File: src/rtl/rotate_sequencer.sv
// rotate_sequencer
// Multi-distance rotate controller built from the 1-bit rotate primitive.
// A request is normalised to the shorter way around the word, then one
// single-bit rotate is applied per clock until the step counter expires.
// The result is handed off through a valid/ready handshake.
//
// state     | meaning
// ----------+-----------------------------------------------------------
// ST_IDLE   | waiting for a request; start_ready high
// ST_ROTATE | one rotate step per clock, step counter counting down
// ST_DONE   | result_q holds the rotated word; waiting for result_ready
module rotate_sequencer #(
    parameter int WIDTH = 20,
    parameter int AMT_W = 5
) (
    input  logic             clk,
    input  logic             rst,
    input  logic             start_valid,
    output logic             start_ready,
    input  logic [WIDTH-1:0] data_in,
    input  logic [AMT_W-1:0] amount,
    input  logic             dir,
    output logic [WIDTH-1:0] result,
    output logic             result_valid,
    input  logic             result_ready,
    output logic             busy
);

    // Shortest path is at most WIDTH/2 steps, so four bits covers 0..10.
    localparam int CNT_W = 4;

    localparam logic [1:0] ST_IDLE   = 2'd0;
    localparam logic [1:0] ST_ROTATE = 2'd1;
    localparam logic [1:0] ST_DONE   = 2'd2;

    localparam logic [AMT_W-1:0] WIDTH_A = AMT_W'(WIDTH);
    localparam logic [AMT_W-1:0] HALF_A  = AMT_W'(WIDTH / 2);

    logic [1:0]       state;
    logic [1:0]       state_nxt;
    logic [WIDTH-1:0] work_q;
    logic [WIDTH-1:0] work_step;
    logic [WIDTH-1:0] result_q;
    logic [CNT_W-1:0] cnt_q;
    logic             cnt_tc;
    logic             dir_q;

    logic             accept;
    logic [AMT_W-1:0] amt_mod;
    logic [CNT_W-1:0] steps_load;
    logic             dir_load;
    logic             steps_zero;

    assign accept     = start_valid && (state == ST_IDLE);
    assign steps_zero = (steps_load == '0);

    // Fold the requested distance into 0..WIDTH-1, then take the short way round.
    // Exactly half a turn keeps the requested direction.
    always_comb begin
        amt_mod    = amount;
        steps_load = '0;
        dir_load   = dir;
        if (amount >= WIDTH_A) begin
            amt_mod = amount - WIDTH_A;
        end
        if (amt_mod > HALF_A) begin
            steps_load = CNT_W'(WIDTH_A - amt_mod);
            dir_load   = ~dir;
        end else begin
            steps_load = CNT_W'(amt_mod);
            dir_load   = dir;
        end
    end

    // One-bit rotate of the working word in the latched effective direction.
    always_comb begin
        work_step = work_q;
        if (dir_q) begin
            work_step = {work_q[0], work_q[WIDTH-1:1]};
        end else begin
            work_step = {work_q[WIDTH-2:0], work_q[WIDTH-1]};
        end
    end

    // Terminal count: the step being applied this cycle is the last one.
    assign cnt_tc = (cnt_q == CNT_W'(1));

    // Next-state decode.
    always_comb begin
        state_nxt = state;
        case (state)
            ST_IDLE: begin
                if (accept) begin
                    state_nxt = steps_zero ? ST_DONE : ST_ROTATE;
                end
            end
            ST_ROTATE: begin
                if (cnt_tc) begin
                    state_nxt = ST_DONE;
                end
            end
            ST_DONE: begin
                if (result_ready) begin
                    state_nxt = ST_IDLE;
                end
            end
            default: state_nxt = ST_IDLE;
        endcase
    end

    // State register; reset abandons any in-flight operation.
    always_ff @(posedge clk) begin
        if (rst) begin
            state <= ST_IDLE;
        end else begin
            state <= state_nxt;
        end
    end

    // Working word, down-counter and result register.
    // result_q is written only on the way into ST_DONE, so it stays frozen
    // under backpressure and keeps its last value after the handshake.
    always_ff @(posedge clk) begin
        if (rst) begin
            work_q   <= '0;
            cnt_q    <= '0;
            dir_q    <= 1'b0;
            result_q <= '0;
        end else begin
            case (state)
                ST_IDLE: begin
                    if (accept) begin
                        work_q <= data_in;
                        cnt_q  <= steps_load;
                        dir_q  <= dir_load;
                        if (steps_zero) begin
                            result_q <= data_in;
                        end
                    end
                end
                ST_ROTATE: begin
                    work_q <= work_step;
                    cnt_q  <= cnt_q - CNT_W'(1);
                    if (cnt_tc) begin
                        result_q <= work_step;
                    end
                end
                default: begin
                end
            endcase
        end
    end

    // Handshake and status outputs decoded straight from the state register.
    assign start_ready  = (state == ST_IDLE);
    assign result_valid = (state == ST_DONE);
    assign busy         = (state == ST_ROTATE) || (state == ST_DONE);
    assign result       = result_q;

endmodule

File: config.mk
export PLATFORM = ihp-sg13g2
export DESIGN_NAME = rotate_sequencer
export DESIGN_NICKNAME = d
export VERILOG_FILES = /design/src/rtl/rotate_sequencer.sv
export SDC_FILE = /design/constraint.sdc
export NUM_CORES = 1
export LEC_CHECK = 0
export BUFFER_PORTS_ARGS = -buffer_cell sg13g2_buf_4
export CORE_MARGIN = 25
export CORE_UTILIZATION = 57
export CTS_CLUSTER_DIAMETER = 80
export DETAILED_ROUTE_END_ITERATION = 12
export HOLD_SLACK_MARGIN = 0.08
export PLACE_DENSITY_LB_ADDON = 0.1
export SLEW_MARGIN = 20
export SYNTH_ARGS = -nofsm -noshare
export SYNTH_HDL_FRONTEND = slang
export SYNTH_SLANG_ARGS = --single-unit
export TNS_END_PERCENT = 5
File: constraint.sdc
create_clock -name clk -period 1.5 [get_ports clk]
set_clock_uncertainty 0.2 [all_clocks]
set_input_delay 0.3 -clock clk [delete_from_list [all_inputs] [get_ports clk]]
set_output_delay 0.3 -clock clk [all_outputs]
set_load 0.05 [all_outputs]
==> results of run 1 <==
[placed cells by master, fill, tap and decap left out, drive strengths merged, types with 4 or more instances in the layout]
cell type  instances
buf              111
nand2            108
a21oi             65
dfrbpq            47
tiehi             47
o21ai             29
nor2b             26
nor2              10
inv                6
nand2b             4
a22oi              4
[final cells by class]
class	count	area share
inverter	5	0.00419
timing repair buffer	104	0.191
clock inverter	1	0.000838
sequential	47	0.355
multi-input combinational	268	0.377
tie	47	0.0525
clock buffer	9	0.0201
[worst max path at each step]
stage,startpoint,end,slack (ns),cells past startpoint
final,state[1],busy,0.07,4
after global routing,state[0],busy,0.001,4
after CTS,state[0],busy,0.03,4
after detailed placement,amount[0],result[9],-0.07,7
after global placement,amount[0],result[5],-0.02,7
after floorplan,state[1],busy,0.06,2
[worst min-delay path, delay by kind of cell, from the launching register on]
kind / cells / cell delay [ns]
simple gates: 1 / 0.04
flops: 1 / 0.19
compound gates: 1 / 0.04
[power groups by stage]
stage          Combinational (mW)  Sequential [mW]  Clock (mW)
2_1_floorplan               0.324             1.88           0
3_3_place_gp                0.510             1.87           0
3_5_place_dp                0.519             1.87           0
4_1_cts                     0.525             1.85       0.505
5_1_grt                     0.583             1.86       0.559
6_report                    0.530             1.85       0.495
[timing repair]
item                                    4_1_cts  5_1_grt
setup buffers                                 0        0
endpoints found under the setup margin        0       16
hold endpoints to repair                      4        0
hold buffers                                  2        0
resized for setup                             0        3
[registers in the layout (all words and copies together), names as in the netlist]
signal  count
dir_q       1
cnt_q       4
work_q     20
result     20
state       2
[cells by family after synthesis]
| family | count (synthesis) |
|---|---|
| xor+xnor | 1 |
| buf+inv | 31 |
| mux | 1 |
| flops | 47 |
| simple gates | 166 |
| compound gates | 100 |
| other cells | 1 |
[per-layer routing]
metal / share of wire / wire length [um] / track usage
Metal5: 0 / 0 / 0
Metal4: 0.012 / 113 / 0
Metal3: 0.48 / 4620 / 0.110
Metal2: 0.51 / 4970 / 0.150
[stage by stage]
stage	hold WS, ns	setup TNS, ns	setup slack (ns)
global placement	0.0851	-0.222	-0.0233
floorplan	0.0863	0	0.0597
global route	0.111	0	0.00147
CTS	0.104	0	0.0335
finish	0.100	0	0.0728
detailed placement	0.0907	-0.741	-0.0676
==> results.json, run 1 <==
{
  "status": "completed",
  "synth_most_common_cell": "nand2_1",
  "synth_mux_area_frac": 0.00360,
  "ys_seq_area_frac": 0.456,
  "antenna_found_initial": 0,
  "design_area_mm2": 0.00649,
  "endpoint_kind": "output port",
  "p_sw_frac": 0.218,
  "synthTopCellsByArea": "dfrbpq_1 (46%), nand2_1 (14%), a21oi_1 (8.1%)",
  "critPathMaxStageDelay_ns": 0.28,
  "setup_viol": 0,
  "synth_simple_gate_area_frac": 0.269,
  "num_tap_cells": 0,
  "cts_root_buf": "buf_4",
  "slew_headroom": 0.904,
  "final_cells": 481,
  "dp_hpwl_um": 7920,
  "layout-drive-gt1-share": 0.229,
  "track_usage": 0.0639,
  "num-fill-cells": 425,
  "syn_avg_cell_area_um2": 14.5,
  "dieHeight_um": 144,
  "cts.clk_slew.worst_paths_ns": 0.05,
  "p_seq_frac": 0.643,
  "drv_slew": 0,
  "startpoint_type": "flip-flop",
  "hold_viol": 0,
  "drt-initial-drc-count": 153,
  "max_cap_viol_count": 0,
  "cp.required_ns": 1.00,
  "wl_um": 9710,
  "grt_pass1_vias": 2690,
  "htreeDepth": 3,
  "initial_utilization": 0.594,
  "cp_num_buf_inv": 2,
  "numCtsBuffers": 9,
  "vias": 2605,
  "synthXorXnorAreaFrac": 0.00288,
  "min_delay_path_depth": 2,
  "hp-start": "result[12]",
  "ys_warn_count": 1,
  "rsz0062_at_grt": "false",
  "grt_pass1_wl_um": 15700,
  "rows": 24,
  "synth_compound_area_frac": 0.205,
  "portBuffers": 52,
  "irDropWorstVdd_v": 0.00484,
  "clkPwrFrac": 0.172,
  "die_x_um": 144,
  "drc": 0,
  "clockBufferDepth": 2,
  "layout.nets": 512,
  "place_congestion": 0.513,
  "ys.flop_type": "dfrbpq_1",
  "yosysTopAreaCellShare": 0.456,
  "utilization": 0.765,
  "synthTopCellsByCount": "nand2_1 (96), dfrbpq_1 (47), a21oi_1 (45)",
  "antenna_left": 0,
  "p_leak_nw": 159,
  "intPower_mw": 2.25,
  "io_pins": 53,
  "cp_slowest_cell": "dfrbpq_1",
  "p_sw_uw": 626,
  "post-route-period-util": 0.951,
  "drv_fanout": 0,
  "synth_area_mm2": 0.00504,
  "drtPass1Iterations": 4,
  "powerDensity_mw_per_mm2": 443,
  "dp_cells": 469,
  "syn2layout_area_growth_pct": 28.7,
  "grt_max_degree": 9,
  "rr_worst_depth": 7,
  "via_per_inst": 5.42,
  "max_slew.worst_pin.slew_ns": 0.241,
  "cts_sinks": 47,
  "fin_crit_ns": 1.43,
  "diodes": 0,
  "critical_path_class": "reg2out",
  "reg2reg_to": "result[9]",
  "grt_overflow": 0,
  "die_area_mm2": 0.0208,
  "finalPower_mw": 2.88,
  "synthCells": 347,
  "clk_latency_ns": 0.23,
  "wire_per_inst_um": 20.2,
  "min_path_type": "reg2reg",
  "fmax_mhz": 701,
  "postPlaceCellArea_mm2": 0.00631,
  "cp_max_fo": 8,
  "register_area_mm2": 0.00230,
  "p_comb_frac": 0.184,
  "cp_top_family": "flip-flops",
  "worstReg2RegStart": "state[1]",
  "timing.reg2reg.setup_slack_ns": 0.09,
  "synth_comb_area_leader": "simple AND/OR/NAND/NOR gates",
  "cts_tree": "done",
  "hold_path_end": "result[12]",
  "multiInputGateArea_mm2": 0.00245,
  "path_common_cell": "nand2b_1",
  "core-area_mm2": 0.00849,
  "cp.arrival_ns": 0.93,
  "yosys_register_bits": 47,
  "synth_cell_types": 28,
  "cp_cell_sequence": "nand2b_1 > buf_8 > nand2b_1 > buf_4",
  "synth_top_cell_by_area": "dfrbpq_1"
}
No activity file was read; power rests on OpenSTA's default activity.
==> run 2, diff against run 1 <==
Settings changed: CELL_PAD_IN_SITES_DETAIL_PLACEMENT from default to 1, CELL_PAD_IN_SITES_GLOBAL_PLACEMENT from default to 1, CORE_MARGIN 25 to default, CORE_UTILIZATION 57 to 44.
==> run 2 against run 1 <==
- flip-flop and latch count unchanged
- clock-buffer cell count did not move
- non-clock buffer count down 8
- largest cell class unchanged
- sequential share of layout area is 0.19 points lower
==> results.json, run 2 (synthesis gave the netlist of run 1 again) <==
{
  "grt_max_degree": 9,
  "cts_tree": "done",
  "syn2layout_area_growth_pct": 29.5,
  "finalPower_mw": 2.90,
  "cp_max_fo": 6,
  "dieHeight_um": 142,
  "track_usage": 0.0767,
  "irDropWorstVdd_v": 0.00568,
  "status": "completed",
  "antenna_left": 0,
  "postPlaceCellArea_mm2": 0.00632,
  "drtPass1Iterations": 4,
  "max_cap_viol_count": 0,
  "endpoint_kind": "output port",
  "design_area_mm2": 0.00653,
  "final_common_cell": "nand2_1",
  "via_per_inst": 5.47,
  "cp.required_ns": 1.00,
  "setup_ws_ns": 0.102,
  "die_x_um": 142,
  "portBuffers": 52,
  "initial_utilization": 0.464,
  "slew_headroom": 0.896,
  "cts_sinks": 47,
  "drv_slew": 0,
  "fmax_mhz": 715,
  "core-area_mm2": 0.0109,
  "cp_slowest_cell": "dfrbpq_1",
  "hold_viol": 0,
  "critPathMaxStageDelay_ns": 0.25,
  "clk_latency_ns": 0.23,
  "die_area_mm2": 0.0202,
  "setup_viol": 0,
  "dp_hpwl_um": 8890,
  "numCtsBuffers": 9,
  "clockBufferDepth": 2,
  "cp_cell_sequence": "buf_2 > nor2b_2 > nand2b_1 > buf_4",
  "antenna_found_initial": 0,
  "powerDensity_mw_per_mm2": 444,
  "cp.arrival_ns": 0.90,
  "rsz0062_at_grt": "false",
  "cts.clk_slew.worst_paths_ns": 0.05,
  "htreeDepth": 3,
  "layout-drive-gt1-share": 0.254,
  "layout_common_cells": "nand2_1 (96), buf_4 (65), tiehi (47), dfrbpq_1 (46), a21oi_1 (45)",
  "fin_crit_ns": 1.40,
  "min_path_type": "reg2reg",
  "io_pins": 53,
  "cts_root_buf": "buf_4",
  "wl_um": 10900,
  "post-cts-setup-buffers": 0,
  "post-route-period-util": 0.932,
  "grt_pass1_vias": 2817,
  "num_tap_cells": 0,
  "wire_per_inst_um": 23.0,
  "rows": 27,
  "dp_cells": 460,
  "final_cells": 473,
  "place_congestion": 0.481,
  "layout.nets": 504,
  "diodes": 0,
  "max_slew.worst_pin.slew_ns": 0.262,
  "pre_cts_ws_ns": -0.0197,
  "drt-initial-drc-count": 158,
  "startpoint_type": "flip-flop",
  "drc": 0,
  "drv_fanout": 0,
  "grt_overflow": 0,
  "utilization": 0.601,
  "critical_path_class": "reg2out",
  "num-fill-cells": 779,
  "grt_pass1_wl_um": 17500,
  "vias": 2586,
  "p_leak_nw": 259
}
==> run 2: changes by cell type in the layout (fill, tap and decap cells not counted), moves of 2 or more <==
| cell | before | now |
|---|---|---|
| buf_1 | 39 | 21 |
| buf_2 | 5 | 8 |
| buf_4 | 63 | 65 |
| buf_8 | 4 | 8 |
==> run 2: report_power, final <==
group          internal (mW)  switching (mW)
logic                  0.237           0.318
registers               1.80          0.0496
clock network          0.223           0.272
==> run 2: critical path: cells and delay by family, from the launching register on <==
kind                   cells  cell delay [ns]
buffers and inverters      2             0.25
DFF                        1             0.25
and+or+nand+nor            2             0.15
==> run 2: layout make-up <==
cell class | instances | area [um^2] | share of cell area
multi-input cells | 268 | 2450 | 0.375
flip-flops and latches | 47 | 2300 | 0.353
repair buffers | 96 | 1280 | 0.195
tie cells | 47 | 341 | 0.0522
clock buffers | 9 | 131 | 0.0200
inverters | 5 | 27.2 | 0.00417
clock inverters | 1 | 5.44 | 0.000833
==> run 2: path summary, 6_finish.rpt <==
check | startpoint | to | slack [ns] | cells past startpoint
worst max-delay path | state[0] | busy | 0.10 | 4
worst min-delay path | result[6] | result[6] | 0.10 | 2
worst max register to register | state[0] | result[18] | 0.16 | 7
worst min register to register | result[6] | result[6] | 0.10 | 2
==> run 2: metrics by stage <==
stage          TNS [ns]  hold WS, ns
3_5_place_dp    -0.0732       0.0927
3_3_place_gp          0       0.0852
6_report              0        0.101
2_1_floorplan         0       0.0863
4_1_cts               0       0.0801
5_1_grt               0        0.115
==> run 2: metal layers <==
layer,vias to the layer above,wire [um],track usage
Metal4,0,280,0.00162
Metal2,1145,6200,0.204
Metal1,1392,-,-
Metal3,49,4400,0.112
Metal5,-,0,0
==> run 2: what timing repair did <==
| item | 4_1_cts | 5_1_grt |
|---|---|---|
| hold buffers | 2 | 1 |
| pin swaps | 0 | 0 |
| gates resized for setup | 2 | 5 |
| endpoints found under the hold margin | 4 | 1 |
| cloned | 0 | 0 |
| endpoints found under the setup margin | 1 | 3 |
==> run 3, diff against run 2 <==
Settings changed: BUFFER_PORTS_ARGS -buffer_cell sg13g2_buf_4 to -buffer_cell sg13g2_buf_2, MAX_ROUTING_LAYER from default to Metal4.
==> run 3 against run 2 <==
- die area is the same
- critical endpoint unchanged
- register-to-register slack lost 0.03 ns
- critical path type unchanged
- setup slack lost 0.0084 ns
==> results.json, run 3 (synthesis gave the netlist of run 1 again) <==
{
  "cts.clk_slew.worst_paths_ns": 0.05,
  "cp_max_fo": 5,
  "wl_um": 10800,
  "syn2layout_area_growth_pct": 22.6,
  "critPathMaxStageDelay_ns": 0.22,
  "setup_ws_ns": 0.0933,
  "finalPower_mw": 2.86,
  "cp_cell_sequence": "buf_2 > nor2b_2 > nand2b_1 > buf_2",
  "dp_hpwl_um": 8620,
  "grt_max_degree": 9,
  "status": "completed",
  "p_sw_frac": 0.225,
  "cp.arrival_ns": 0.91,
  "clk_latency_ns": 0.23,
  "timing.hold.ws_ns": 0.0999,
  "max_slew.worst_pin.slew_ns": 0.367,
  "multiInputGateArea_mm2": 0.00243,
  "dieHeight_um": 142,
  "hp-start": "dir",
  "drc": 0,
  "layout-drive-gt1-share": 0.243,
  "min_delay_path_depth": 3,
  "rr_worst_depth": 7,
  "diodes": 0,
  "track_usage": 0.105,
  "startpoint_type": "flip-flop",
  "pre_cts_ws_ns": -0.0665,
  "drt-initial-drc-count": 107,
  "clkPwrFrac": 0.177,
  "timing.reg2reg.setup_slack_ns": 0.13,
  "num_tap_cells": 0,
  "numCtsBuffers": 9,
  "design_area_mm2": 0.00619,
  "hold_viol": 0,
  "grt_pass1_vias": 2838,
  "fin_crit_ns": 1.41,
  "reg2reg_to": "result[14]",
  "path_common_cell": "buf_2",
  "die_area_mm2": 0.0202,
  "cp_num_buf_inv": 2,
  "setup_tns_ns": 0,
  "layout.nets": 509,
  "wire_per_inst_um": 22.6,
  "cp_top_family": "buffers and inverters",
  "register_area_mm2": 0.00230,
  "cts_root_buf": "buf_4",
  "grt_overflow": 0,
  "cts_tree": "done",
  "rsz0062_at_grt": "false",
  "num-fill-cells": 791,
  "min_path_type": "in2reg",
  "cp_slowest_cell": "dfrbpq_2",
  "via_per_inst": 5.40,
  "fmax_mhz": 711,
  "final_cells": 478,
  "slew_headroom": 0.854,
  "post-route-period-util": 0.938,
  "critical_path_class": "reg2out",
  "place_congestion": 0.593,
  "endpoint_kind": "output port",
  "p_seq_frac": 0.646,
  "p_leak_nw": 271,
  "cp.required_ns": 1.00,
  "setup_viol": 0,
  "p_comb_frac": 0.178,
  "die_x_um": 142,
  "final_common_cell": "nand2_1",
  "core-area_mm2": 0.0109,
  "rows": 27,
  "intPower_mw": 2.22,
  "portBuffers": 52,
  "drv_fanout": 0,
  "hold_path_end": "dir_q",
  "drv_slew": 0,
  "initial_utilization": 0.464,
  "worstReg2RegStart": "cnt_q[0]",
  "max_cap_viol_count": 0,
  "htreeDepth": 3,
  "grt_pass1_wl_um": 17500,
  "utilization": 0.569,
  "p_sw_uw": 644,
  "antenna_found_initial": 0,
  "io_pins": 53,
  "cts_sinks": 47,
  "vias": 2583,
  "postPlaceCellArea_mm2": 0.00600,
  "clockBufferDepth": 2,
  "dp_cells": 465,
  "powerDensity_mw_per_mm2": 463,
  "layout_common_cells": "nand2_1 (96), buf_2 (63), tiehi (47), dfrbpq_1 (46), a21oi_1 (45)",
  "irDropWorstVdd_v": 0.00816,
  "antenna_left": 0,
  "drtPass1Iterations": 4
}
-- run 3: worst reg2reg max path: cells and delay by family, from the launching register on --
family	cells	stage delay [ns]
compound gates	2	0.20
flops	1	0.25
simple gates	2	0.29
buf+inv	3	0.31
-- run 3: what timing repair did --
item	CTS	global route
setup buffers	1	0
endpoints found under the setup margin	1	3
hold buffers	2	0
endpoints found under the hold margin	2	0
pin swaps	0	0
gates resized for setup	1	3
-- run 3: final cells by class --
cell class,instances,area share
repair buffers,101,0.153
tie cells,47,0.0551
flip-flops and latches,47,0.373
clock inverters,1,0.000880
multi-input cells,268,0.393
clock buffers,9,0.0211
inverters,5,0.00440
-- run 3: power by group through the flow --
stage | clock network (mW) | registers, mW | logic [mW]
2_1_floorplan | 0 | 1.88 | 0.324
3_3_place_gp | 0 | 1.87 | 0.490
3_5_place_dp | 0 | 1.87 | 0.501
4_1_cts | 0.527 | 1.85 | 0.510
5_1_grt | 0.580 | 1.86 | 0.569
6_report | 0.506 | 1.85 | 0.509
-- run 3: how the worst max path moves through the flow --
stage          startpoint          to  slack (ns)  cells past startpoint
6_report         state[1]        busy        0.09                      4
5_1_grt          cnt_q[0]  result[14]       0.005                      7
4_1_cts          state[1]        busy        0.01                      4
3_5_place_dp    amount[0]  result[11]       -0.07                      8
3_3_place_gp    amount[0]   result[9]       -0.02                      8
2_1_floorplan    state[1]        busy        0.06                      2
-- run 3: per-layer routing --
| layer | vias to the layer above | share of wire | wire length [um] | GRT usage |
|---|---|---|---|---|
| Metal5 | - | 0 | 0 | - |
| Metal4 | 0 | 0.022 | 241 | 0 |
| Metal3 | 30 | 0.41 | 4430 | 0.112 |
| Metal2 | 1148 | 0.57 | 6120 | 0.200 |
| Metal1 | 1405 | - | - | - |
